===== src/rtl/ssd_pkg.sv =====
// Shared constants, converter state and segment patterns
// for the four-digit seven-segment display driver.
package ssd_pkg;

    localparam int DIGITS       = 4;
    localparam int VALUE_W      = 13;
    localparam int BCD_W        = 16;
    localparam int SHIFT_CYCLES = 13;

    typedef enum logic [1:0] {
        ST_IDLE,
        ST_SHIFT,
        ST_DONE
    } conv_state_t;

    // Active-low cathodes ordered {a,b,c,d,e,f,g}
    localparam logic [6:0] SEG_0     = 7'b0000001;
    localparam logic [6:0] SEG_1     = 7'b1001111;
    localparam logic [6:0] SEG_2     = 7'b0010010;
    localparam logic [6:0] SEG_3     = 7'b0000110;
    localparam logic [6:0] SEG_4     = 7'b1001100;
    localparam logic [6:0] SEG_5     = 7'b0100100;
    localparam logic [6:0] SEG_6     = 7'b0100000;
    localparam logic [6:0] SEG_7     = 7'b0001111;
    localparam logic [6:0] SEG_8     = 7'b0000000;
    localparam logic [6:0] SEG_9     = 7'b0000100;
    localparam logic [6:0] SEG_BLANK = 7'b1111111;

    function automatic logic [6:0] seg_decode(input logic [3:0] d);
        logic [6:0] s;
        case (d)
            4'd0:    s = SEG_0;
            4'd1:    s = SEG_1;
            4'd2:    s = SEG_2;
            4'd3:    s = SEG_3;
            4'd4:    s = SEG_4;
            4'd5:    s = SEG_5;
            4'd6:    s = SEG_6;
            4'd7:    s = SEG_7;
            4'd8:    s = SEG_8;
            4'd9:    s = SEG_9;
            default: s = SEG_BLANK;
        endcase
        return s;
    endfunction

    function automatic logic [3:0] add3(input logic [3:0] n);
        return (n >= 4'd5) ? n + 4'd3 : n;
    endfunction

endpackage


===== src/rtl/ssd_driver_if.sv =====
// Selector-side and pin-side signals of the display driver.
interface ssd_driver_if;
    import ssd_pkg::*;

    logic [VALUE_W-1:0] value;
    logic               hold;
    logic [DIGITS-1:0]  anode;
    logic [6:0]         seg;
    logic               bcd_valid;

    modport master (
        output value, hold,
        input  anode, seg, bcd_valid
    );

    modport slave (
        input  value, hold,
        output anode, seg, bcd_valid
    );

endinterface


===== src/rtl/bin2bcd_seq.sv =====
// Iterative shift-add-3 binary to BCD converter,
// one bit per cycle, 15-cycle conversion period.
module bin2bcd_seq
    import ssd_pkg::*;
(
    input  logic               clk,
    input  logic               rst,
    input  logic [VALUE_W-1:0] value,
    input  logic               hold,
    output logic [BCD_W-1:0]   bcd,
    output logic               valid
);

    conv_state_t        state_q, state_d;
    logic [VALUE_W-1:0] bin_q;
    logic [BCD_W-1:0]   acc_q;
    logic [BCD_W-1:0]   acc_adj;
    logic [3:0]         cnt_q;
    logic               load, shift, latch;

    always_ff @(posedge clk) begin
        if (rst) state_q <= ST_IDLE;
        else     state_q <= state_d;
    end

    always_comb begin
        state_d = state_q;
        load    = 1'b0;
        shift   = 1'b0;
        latch   = 1'b0;
        case (state_q)
            ST_IDLE: begin
                if (!hold) begin
                    load    = 1'b1;
                    state_d = ST_SHIFT;
                end
            end
            ST_SHIFT: begin
                shift = 1'b1;
                if (cnt_q == 4'(SHIFT_CYCLES - 1))
                    state_d = ST_DONE;
            end
            ST_DONE: begin
                latch   = 1'b1;
                state_d = ST_IDLE;
            end
            default: state_d = ST_IDLE;
        endcase
    end

    always_comb begin
        acc_adj = '0;
        for (int i = 0; i < BCD_W / 4; i++)
            acc_adj[4*i +: 4] = add3(acc_q[4*i +: 4]);
    end

    // Display register only changes on DONE, so an abort leaves it clean
    always_ff @(posedge clk) begin
        if (rst) begin
            bin_q <= '0;
            acc_q <= '0;
            cnt_q <= '0;
            bcd   <= '0;
        end else begin
            if (load) begin
                bin_q <= value;
                acc_q <= '0;
                cnt_q <= '0;
            end else if (shift) begin
                {acc_q, bin_q} <= {acc_adj[BCD_W-2:0], bin_q, 1'b0};
                cnt_q          <= cnt_q + 4'd1;
            end
            if (latch)
                bcd <= acc_q;
        end
    end

    assign valid = (state_q == ST_DONE);

endmodule


===== src/rtl/ssd_driver.sv =====
// Four-digit multiplexed seven-segment driver with BCD converter.
// SSD_LEADING_ZERO_BLANK_EN blanks leading zero digits.
module ssd_driver
    import ssd_pkg::*;
#(
    parameter int REFRESH_BITS = 18
) (
    input logic         clk,
    input logic         rst,
    ssd_driver_if.slave bus
);

    logic [BCD_W-1:0]        disp;
    logic                    conv_valid;
    logic [REFRESH_BITS-1:0] cnt_q;
    logic [1:0]              idx;
    logic [3:0]              digit;
    logic                    blank;
    logic [6:0]              seg_d, seg_q;
    logic [DIGITS-1:0]       anode_d, anode_q;

    bin2bcd_seq u_conv (
        .clk   (clk),
        .rst   (rst),
        .value (bus.value),
        .hold  (bus.hold),
        .bcd   (disp),
        .valid (conv_valid)
    );

    assign idx   = cnt_q[REFRESH_BITS-1 -: 2];
    assign digit = disp[{idx, 2'b00} +: 4];

`ifdef SSD_LEADING_ZERO_BLANK_EN
    // A digit blanks only when it and every higher digit are zero
    always_comb begin
        blank = 1'b0;
        case (idx)
            2'd3:    blank = (disp[15:12] == 4'd0);
            2'd2:    blank = (disp[15:8] == 8'd0);
            2'd1:    blank = (disp[15:4] == 12'd0);
            default: blank = 1'b0;
        endcase
    end
`else
    assign blank = 1'b0;
`endif

    assign seg_d   = blank ? SEG_BLANK : seg_decode(digit);
    assign anode_d = ~(4'b0001 << idx);

    always_ff @(posedge clk) begin
        if (rst) begin
            cnt_q   <= '0;
            anode_q <= 4'b1110;
            seg_q   <= SEG_0;
        end else begin
            cnt_q   <= cnt_q + 1'b1;
            anode_q <= anode_d;
            seg_q   <= seg_d;
        end
    end

    assign bus.anode     = anode_q;
    assign bus.seg       = seg_q;
    assign bus.bcd_valid = conv_valid;

endmodule


===== src/flat_wrapper.sv =====
// flat-port wrapper written by rule: the top's interface ports become plain ports
module ssd_driver_flat import ssd_pkg::*;
#(
    parameter int REFRESH_BITS = 18
)
  (clk, rst, bus_value, bus_hold, bus_anode, bus_seg, bus_bcd_valid);
  ssd_driver_if bus_i ();
  input logic clk;
  input logic rst;
  input wire logic [$bits(bus_i.value)-1:0] bus_value;
  input wire logic [$bits(bus_i.hold)-1:0] bus_hold;
  output wire logic [$bits(bus_i.anode)-1:0] bus_anode;
  output wire logic [$bits(bus_i.seg)-1:0] bus_seg;
  output wire logic [$bits(bus_i.bcd_valid)-1:0] bus_bcd_valid;
  assign bus_i.value = bus_value;
  assign bus_i.hold = bus_hold;
  assign bus_anode = bus_i.anode;
  assign bus_seg = bus_i.seg;
  assign bus_bcd_valid = bus_i.bcd_valid;
  ssd_driver #(.REFRESH_BITS(REFRESH_BITS)) u_core (.clk(clk), .rst(rst), .bus(bus_i));
endmodule

===== config.mk =====
export PLATFORM = ihp-sg13g2
export DESIGN_NAME = ssd_driver_flat
export DESIGN_NICKNAME = d
export VERILOG_FILES = /design/src/rtl/ssd_pkg.sv /design/src/rtl/ssd_driver_if.sv /design/src/rtl/bin2bcd_seq.sv /design/src/rtl/ssd_driver.sv /design/src/flat_wrapper.sv
export SDC_FILE = /design/constraint.sdc
export NUM_CORES = 1
export LEC_CHECK = 0
export BUFFER_PORTS_ARGS = -buffer_cell sg13g2_buf_2
export CORE_UTILIZATION = 40
export DETAILED_ROUTE_END_ITERATION = 6
export PLACE_DENSITY_LB_ADDON = 0.12
export RECOVER_POWER = 50
export SYNTH_ARGS = -nofsm -noshare
export SYNTH_HDL_FRONTEND = slang
export SYNTH_SLANG_ARGS = --single-unit

===== constraint.sdc =====
create_clock -name clk -period 1.85 [get_ports clk]
set_clock_uncertainty 0.1 [all_clocks]
set_input_delay 0.185 -clock clk [delete_from_list [all_inputs] [get_ports clk]]
set_output_delay 0.185 -clock clk [all_outputs]
set_load 0.1 [all_outputs]

After elaboration in Yosys (flattened, before gate mapping)
Memories as Yosys holds them, arrays and structs flattened. A register that Yosys moved wholly into a read port is not among the register bits.
Cells that the tools add are included.
{"block": "classes", "reduce_logical": 4, "add_sub_neg": 6, "shift": 2, "n_bitwise": 1, "n_eq_ne": 5, "order_cmp": 4, "n_mux": 13}
{"op": "$mux W13", "n": 2}
{"op": "$add A18 B1 Y18 const B", "n": 1}
{"op": "$ge A4 B3 Y1 const B", "n": 4}
{"op": "$shiftx A16 B5 Y4", "n": 1}
{"op": "$add A4 B2 Y4 const B", "n": 3}
{"op": "$mux W4", "n": 3}
{"op": "$add A4 B1 Y4 const B", "n": 1}
{"op": "$eq A4 B4 Y1 const B", "n": 1}
{"op": "$mux W1", "n": 4}
{"op": "$mux W2", "n": 2}
{"op": "$ne A2 B2 Y1 const B", "n": 2}
{"op": "$not A4 Y4", "n": 1}
{"op": "$pmux W2 S2", "n": 1}
{"op": "$shl A1 B2 Y4 const A", "n": 1}
{"op": "$add A3 B2 Y3 const B", "n": 1}
{"op": "$mux W3", "n": 1}
{"op": "$eq A2 B1 Y1 const B", "n": 1}
{"op": "$eq A2 B2 Y1 const B", "n": 1}
{"op": "$logic_not A2 Y1", "n": 1}
{"op": "$reduce_and A2 Y1", "n": 1}
{"op": "$reduce_bool A2 Y1", "n": 1}
{"op": "$reduce_or A2 Y1", "n": 1}
{"block": "totals", "inputBits": 16, "reg_bits": 73, "output_inout_bits": 12, "n_memories": 1, "romBits": 112, "wordCells": 43}
{"memory": "(name not given)", "depth": 16, "word_bits": 7, "read_ports": 1, "rd_ports_with_merged_regs": 1, "write_ports": 0, "line": "ssd_pkg.sv:31", "text": "case (d)"}

Logic depth before layout (Yosys ltp)
Gate-level depths: netlist of the first run.
{"block": "depth", "depth_word": 4, "depth_mapped": 7, "ltp_nobuf": 5}

By module
A second synthesis of the first run with hierarchy kept.
{"block": "unflattened", "cells_unflattened": 399, "hier_area_um2": 7199.0}
{"module": "bin2bcd_seq", "area_each_um2": 4575.4, "seq_area_each_um2": 2498.4, "cells_each": 263, "n_inst": 1}
{"module": "ssd_driver", "area_each_um2": 2623.5, "seq_area_each_um2": 1420.7, "cells_each": 136, "n_inst": 1}

Least setup slack after synthesis of the first run
OpenSTA, ideal clock, no wires.
{"block": "synth_path", "path_kind": "reg2reg", "start": "register u_core.cnt_q[16]", "end": "register u_core.seg_q[3] (netlist: u_core.bus.seg[3])", "synth_period_minus_slack_ps": 1173, "path_buffers": 1, "t_required_ps": 1624, "path_slack_ps": 677, "arrival_ps": 947, "stages_incl_launch_ff": 6, "setup_ps": 126, "cell_sequence": "dfrbpq_1 buf_16 mux4_1 nor2_2 mux2_1 a21oi_1"}
{"block": "synth_via", "elab_chain_cells": 1}
{"element": "from (decl)", "line": "ssd_driver.sv:15", "text": "logic [REFRESH_BITS-1:0] cnt_q;"}
{"element": "from (signal assigned)", "line": "ssd_driver.sv:58", "text": "cnt_q <= cnt_q + 1'b1;"}
{"element": "$shiftx A16 B5 Y4", "line": "ssd_driver.sv:32", "text": "assign digit = disp[{idx, 2'b00} +: 4];"}
{"element": "to (decl)", "line": "ssd_driver.sv:19", "text": "logic [6:0] seg_d, seg_q;"}
No other way between the ends.
A chain may end at the register's enable or synchronous reset.

Worst setup path after layout of the first run
{"block": "layout_path", "start": "register u_core.u_conv.state_q[1]", "end": "output port bus_bcd_valid"}
{"block": "layout_via", "elab_chain_cells": 1}
{"element": "from (decl)", "line": "bin2bcd_seq.sv:14", "text": "conv_state_t state_q, state_d;"}
{"element": "from (signal assigned)", "line": "bin2bcd_seq.sv:23", "text": "else state_q <= state_d;"}
{"element": "$eq A2 B2 Y1", "line": "bin2bcd_seq.sv:78", "text": "assign valid = (state_q == ST_DONE);"}
{"element": "to (decl)", "line": "flat_wrapper.sv:14", "text": "output wire logic [$bits(bus_i.bcd_valid)-1:0] bus_bcd_valid;"}
No other way between the ends.

==> results of run 1 <==
==> Yosys cell counts (all sizes together) (4+ instances only) <==
| library cell | instances |
|---|---|
| and2 | 5 |
| dfrbpq | 80 |
| a221oi | 20 |
| or3 | 6 |
| inv | 23 |
| buf | 26 |
| nand3 | 12 |
| nand2 | 66 |
| nor3 | 8 |
| o21ai | 31 |
| xor2 | 10 |
| nand3b | 4 |
| nor2 | 44 |
| xnor2 | 7 |
| nor2b | 4 |
| a21oi | 42 |
| mux4 | 4 |
| nand2b | 4 |
==> layout make-up <==
cell class | instances | area (µm²)
timing repair buffer | 68 | 630
fill | 1018 | 8660
clock buffer | 17 | 392
inverter | 23 | 127
tie | 80 | 581
multi-input combinational | 282 | 2780
sequential | 80 | 3920
==> kinds of logic after synthesis <==
family,count (synthesis)
other cells,1
xor+xnor,17
buf+inv,49
flops,80
compound gates,97
mux,7
simple gates,161
==> power breakdown <==
| part | switching [mW] | internal, mW |
|---|---|---|
| registers | 0.0214 | 2.38 |
| logic | 0.0937 | 0.0607 |
| clock network | 0.424 | 0.651 |
==> sequential cells by signal, indices dropped and copies added, names as in the netlist <==
name	flops
u_core.u_conv.bin_q	13
u_core.u_conv.state_q	2
u_core.bus.anode	4
u_core.u_conv.bcd	16
u_core.u_conv.cnt_q	4
u_core.u_conv.acc_q	16
u_core.cnt_q	18
u_core.bus.seg	7
==> critical path: stages (launching register included) <==
cell,delay (ps)
dfrbpq_1,220
buf_1,130
nand2_1,150
inv_2,90
buf_1,120
buf_2,240
==> worst max path at each step <==
stage / end / slack [ps] / start
floorplan: u_core.bus.seg[3] / 680 / u_core.cnt_q[16]
global placement: u_core.cnt_q[14] / 500 / u_core.cnt_q[2]
detailed placement: u_core.cnt_q[13] / 450 / u_core.cnt_q[0]
CTS: bus_bcd_valid / 300 / u_core.u_conv.state_q[1]
global route: bus_bcd_valid / 120 / u_core.u_conv.state_q[1]
finish: bus_bcd_valid / 300 / u_core.u_conv.state_q[1]
==> routing by layer <==
metal	vias up	part of all wire (%)	track usage, %
Metal1	1673	-	-
Metal2	1274	56	14.2
Metal3	46	42	8.48
Metal4	0	1.7	0
Metal5	-	0	0
==> through the flow <==
stage                     total power, mW  cells  utilization (%)  instance area [µm²]  hold slack, ps
after global placement               2.56    521             46.0                 7870             191
after floorplan                      2.52    491                -                 7670             173
after global routing                 3.76    550             49.3                 8420            6.99
after CTS                            3.67    550             49.5                 8450            4.06
after detailed placement             2.56    521             46.0                 7870             191
final                                3.63    550             49.3                 8420            12.9
==> run_results.csv, run 1 <==
group,metric,value,unit
outcome,status,"finished with violations",
outcome,violations,"max-fanout violations",
placement,dp_slack,446,ps
clocking,root_buffer,"buf_4",
layout,nNetsFinal,568,
global_routing,grt_first_pass_wirelength,18.2,mm
yosys,synthTopCellsByArea,"dfrbpq_1, nand2_1, a21oi_1",
clocking,cts.sinks,80,
route,wl_metal4,180,µm
route,drc,0,
yosys,synth_top_area_cell,"dfrbpq_1",
sta,hold_viol,0,
yosys,synth-compound-area-share,14.1,%
die,tapCellCount,0,
placement,dp_hpwl,7.78,mm
route,viasPerCell,5.44,
min_path,hp-start,"bus_value[2]",
clocking,post-cts-setup-buffers,0,
clocking,cts_buffer_depth,2,
global_routing,grt_start_max_net_pins,17,
clocking,postCtsHoldBufs,12,
clocking,post_cts_resized,0,
global_routing,grt_use_total,5.51,%
sta,relSlewSlack,83.1,%
global_routing,grt_pass1_vias,3120,
route,vias,2993,
worst_setup_path,worstPathMaxFanout,6,
worst_setup_path,cp.required,1560,ps
worst_setup_path,reg2reg_depth,5,
die,die_w,168,µm
worst_setup_path,rr_startpoint,"u_core.cnt_q[0]",
min_path,hold_path_depth,3,
yosys,synth_comb_area_leader,"simple AND/OR/NAND/NOR gates",
sta,rsz0062_at_grt,"false",
worst_setup_path,worstSetupEndpointType,"output port",
min_path,hold_path_end,"u_core.u_conv.bin_q[2]",
sta,final.setup.tns,0,ps
yosys,synth_top_area_share,55.2,%
route,wl_per_cell,19.1,µm
die,row_count,34,
worst_setup_path,r2r_setup_slack,440,ps
layout,n_antenna_cell,0,
job,maxCapViolations,0,
sta,drv_fanout,1,
placement,io_buffers,27,
global_routing,antenna_found_initial,0,
yosys,avgSynthCellArea,17.2,µm²
clocking,clock_latency,330,ps
yosys,syn_area,7100,µm²
clocking,cts_tree,"done",
clocking,cts_buffers,17,
yosys,ys_warn_count,1,
yosys,synth_ff_type,"dfrbpq_1",
route,ant_nets,0,
sta,finalCritPeriodShare,83.9,%
yosys,netlist_instances,412,
die,die_h,168,µm
route,wl,10.5,mm
global_routing,grt-ovfl-total,0,
power_and_ir_drop,peakVddDrop,0.00746,V
yosys,synth_xor_area_share,3.48,%
sta,setup_violations,0,
route,drt-initial-drc-count,183,
die,io_pins,28,
yosys,muxShareOfSynthArea,2.91,%
route,firstDrtPassIters,4,
layout,layout-drive-gt1-share,6.18,%
yosys,seq_area_frac_synth,55.2,%
yosys,ys_ff_latch,80,
placement,routabilityCongestion,0.458,
die,design.core.area,17100,µm²
worst_setup_path,startpoint_type,"flip-flop",
worst_setup_path,cp_data_arrival_time,1270,ps
clocking,clkTransAtPathRegs,30,ps
worst_setup_path,rr_endpoint,"u_core.cnt_q[13]",
yosys,synth.distinct_cells,32,
clocking,ctsHtreeMaxLevel,4,
die,die-area,28300,µm²
sta,maxSlewViolCount,0,
die,start_util,41.5,%
yosys,synth-simple-area-share,18.7,%
route,dr_wl_metal3,4.40,mm
sta,timing.fmax,644,MHz
sta,tightest_slew,423,ps
layout,area_growth,18.7,%
power_and_ir_drop,power.density,431,nW/µm²
sta,setup_ws,298,ps
min_path,hold_class,"input pin to flip-flop",
layout,mostFrequentLayoutCells,"dfrbpq_1, tiehi, nand2_1",
sta,period_minus_slack,1550,ps
route,detail_route.wirelength.metal2,5.94,mm
power_and_ir_drop,leakage,572,nW
worst_setup_path,path_class,"flip-flop to output port",
Note: power is estimated with default switching activity, not from simulation.
==> run 2, diff against run 1 <==
--- a/config.mk
+++ b/config.mk
@@ -5,6 +5,7 @@
 export SDC_FILE = /design/constraint.sdc
 export NUM_CORES = 1
 export LEC_CHECK = 0
+export ABC_AREA = 1
 export BUFFER_PORTS_ARGS = -buffer_cell sg13g2_buf_2
 export CORE_UTILIZATION = 40
 export DETAILED_ROUTE_END_ITERATION = 6
==> constraint.sdc (replaced) <==
create_clock -name clk -period 1.5 [get_ports clk]
set_clock_uncertainty 0.1 [all_clocks]
set_input_delay 0.15 -clock clk [delete_from_list [all_inputs] [get_ports clk]]
set_output_delay 0.15 -clock clk [all_outputs]
set_load 0.1 [all_outputs]
==> run 2 against run 1 <==
Net effect:
- the run still ends with max-fanout violations unresolved
- cell area down 0.86%
- cell count up 4.2%
- synthesized cell count up 0.73%
- flip-flop and latch count unchanged
- clock power up 23%
- total power up 25%
- non-clock buffer count up 13
- first-iteration DRC count down 33%
- clock-buffer cell count unchanged
- routed wire length down 0.78%
- largest cell class unchanged
- largest power group unchanged
==> run_results.csv, run 2 <==
group,metric,value,unit
clocking,cts_tree,"done",
layout,nNetsFinal,591,
clocking,cts_buffer_depth,2,
placement,io_buffers,27,
route,drt-initial-drc-count,123,
route,viasPerCell,5.33,
die,die_h,165,µm
yosys,synth_top_area_share,58.3,%
sta,setup_violations,0,
placement,dp_hpwl,7.75,mm
yosys,ys_warn_count,1,
yosys,synthTopCellsByArea,"dfrbpq_1, o21ai_1, a21oi_1",
outcome,violations,"max-fanout violations",
yosys,synth_comb_area_leader,"simple AND/OR/NAND/NOR gates",
layout,final_common_cell,"tiehi",
route,dr_wl_metal3,4.42,mm
sta,tightest_slew,420,ps
die,die_w,165,µm
clocking,cts_buffers,17,
route,detail_route.wirelength.metal2,5.86,mm
worst_setup_path,path_common_cell,"nor3_2",
yosys,ys_ff_latch,80,
global_routing,grt_first_pass_wirelength,17.3,mm
min_path,hold_class,"input pin to flip-flop",
yosys,seq_area_frac_synth,58.3,%
min_path,hold_path_depth,4,
sta,drv_fanout,1,
sta,timing.fmax,673,MHz
route,drc,0,
layout,final_util,51.9,%
die,die-area,27100,µm²
route,wl,10.4,mm
job,maxCapViolations,0,
clocking,root_buffer,"buf_4",
outcome,status,"finished with violations",
clocking,ctsHtreeMaxLevel,4,
clocking,clkTransAtPathRegs,30,ps
die,row_count,33,
sta,rsz0062_at_grt,"true",
layout,area_growth,24.1,%
yosys,synth-simple-area-share,17.4,%
global_routing,grt_use_total,5.59,%
worst_setup_path,cp.required,1600,ps
worst_setup_path,rr_startpoint,"u_core.cnt_q[2]",
global_routing,grt_pass1_vias,3127,
die,tapCellCount,0,
global_routing,antenna_found_initial,0,
global_routing,grt_start_max_net_pins,17,
worst_setup_path,cp_slowest_cell,"dfrbpq_1",
yosys,synth_xor_area_share,1.08,%
yosys,synth-compound-area-share,17.2,%
min_path,hold_path_end,"u_core.u_conv.bcd[9]",
die,design.core.area,16100,µm²
yosys,synth.most_common_cell,"dfrbpq_1",
worst_setup_path,worstSetupEndpointType,"flip-flop",
yosys,synth.distinct_cells,21,
worst_setup_path,worst_path_largest_cell_delay,200,ps
worst_setup_path,path_class,"flip-flop to flip-flop",
layout,n_antenna_cell,0,
die,start_util,41.8,%
worst_setup_path,r2r_setup_slack,10,ps
min_path,hp-start,"rst",
yosys,muxShareOfSynthArea,0,%
global_routing,grt-ovfl-total,0,
sta,period_minus_slack,1490,ps
worst_setup_path,rr_endpoint,"u_core.cnt_q[15]",
route,firstDrtPassIters,4,
route,vias,3053,
die,io_pins,28,
power_and_ir_drop,power.density,544,nW/µm²
yosys,synth_commonest_cells,"dfrbpq_1, o21ai_1, a21oi_1",
route,ant_nets,0,
layout,largest_reg_flops,18,
route,wl_per_cell,18.2,µm
yosys,syn_area,6730,µm²
power_and_ir_drop,leakage,518,nW
placement,routabilityCongestion,0.443,
yosys,synth_top_area_cell,"dfrbpq_1",
yosys,netlist_instances,415,
yosys,synth_ff_type,"dfrbpq_1",
sta,hold_viol,0,
power_and_ir_drop,peakVddDrop,0.00503,V
layout,mostFrequentLayoutCells,"tiehi, dfrbpq_1, o21ai_1",
yosys,avgSynthCellArea,16.2,µm²
sta,final.setup.tns,0,ps
worst_setup_path,reg2reg_depth,10,
layout,top_register,"u_core.cnt_q",
sta,finalCritPeriodShare,99.0,%
worst_setup_path,startpoint_type,"flip-flop",
worst_setup_path,worstPathMaxFanout,3,
clocking,cts.sinks,80,
layout,reg.largest.list,"u_core.cnt_q (18), u_core.u_conv.acc_q (16), u_core.u_conv.bcd (16)",
worst_setup_path,cp_data_arrival_time,1590,ps
sta,relSlewSlack,83.2,%
route,wl_metal4,165,µm
layout,layout-drive-gt1-share,8.20,%
sta,maxSlewViolCount,0,
clocking,clock_latency,330,ps
worst_setup_path,path_cells,"inv_2 -> nor3_2 -> nand4_1 -> nor3_2 -> nand3_1 -> nor3_2 -> nand3_1 -> inv_1 -> nor2_2 -> nor3_2",
run 2: worst max-delay path by stage:
stage	cells after the start	end	slack, ps	start
4_1_cts	10	u_core.cnt_q[17]	-40	u_core.cnt_q[0]
3_3_place_gp	10	u_core.cnt_q[16]	50	u_core.cnt_q[0]
5_1_grt	10	u_core.cnt_q[15]	-150	u_core.cnt_q[2]
3_5_place_dp	10	u_core.cnt_q[15]	-30	u_core.cnt_q[0]
6_report	10	u_core.cnt_q[15]	10	u_core.cnt_q[2]
2_1_floorplan	10	u_core.cnt_q[16]	50	u_core.cnt_q[0]
run 2: report_power, final:
part / internal, mW / switching [mW]
clock network: 0.802 / 0.528
logic: 0.0912 / 0.142
registers: 2.95 / 0.0264
run 2: repair_timing:
item	CTS	global route
pin swaps	7	7
resized for setup	2	5
setup buffers	6	0
hold endpoints to repair	15	0
hold buffers	15	0
endpoints found under the setup margin	3	5
run 2: routing by layer:
metal | share of wire [%] | up-vias | GRT usage (%)
Metal5 | 0 | - | 0
Metal4 | 1.6 | 0 | 0.0338
Metal3 | 42 | 30 | 8.79
Metal2 | 56 | 1323 | 14.1
Metal1 | - | 1700 | -
run 2: final cells by class:
cell class                 instances  area (µm²)
multi-input combinational        266        2420
fill                             948        7750
clock buffer                      17         392
inverter                          49         269
timing repair buffer              81         769
sequential                        80        3920
tie                               80         581
run 2: stage by stage:
stage	cells	hold slack [ps]	instance area, µm²	setup slack (ps)	power [mW]
6_report	573	54.8	8350	14.6	4.54
5_1_grt	573	69.6	8350	-147	4.69
4_1_cts	573	55.4	8370	-40.3	4.58
3_5_place_dp	535	186	7680	-34.2	3.21
3_3_place_gp	535	168	7680	53.3	3.20
2_1_floorplan	494	158	7300	54.6	3.14
run 2: critical path: cells and delay by family, from the launching register on:
family	cells	cell delay, ps
simple gates	8	930
flops	1	200
buf+inv	2	140
run 2: cells by family (layout without fill, tap and decap cells):
kind of cell / count (synthesis) / count (layout)
other cells: 1 / 80
simple gates: 138 / 138
compound gates: 123 / 123
xor+xnor: 5 / 5
flops: 80 / 80
buf+inv: 68 / 147
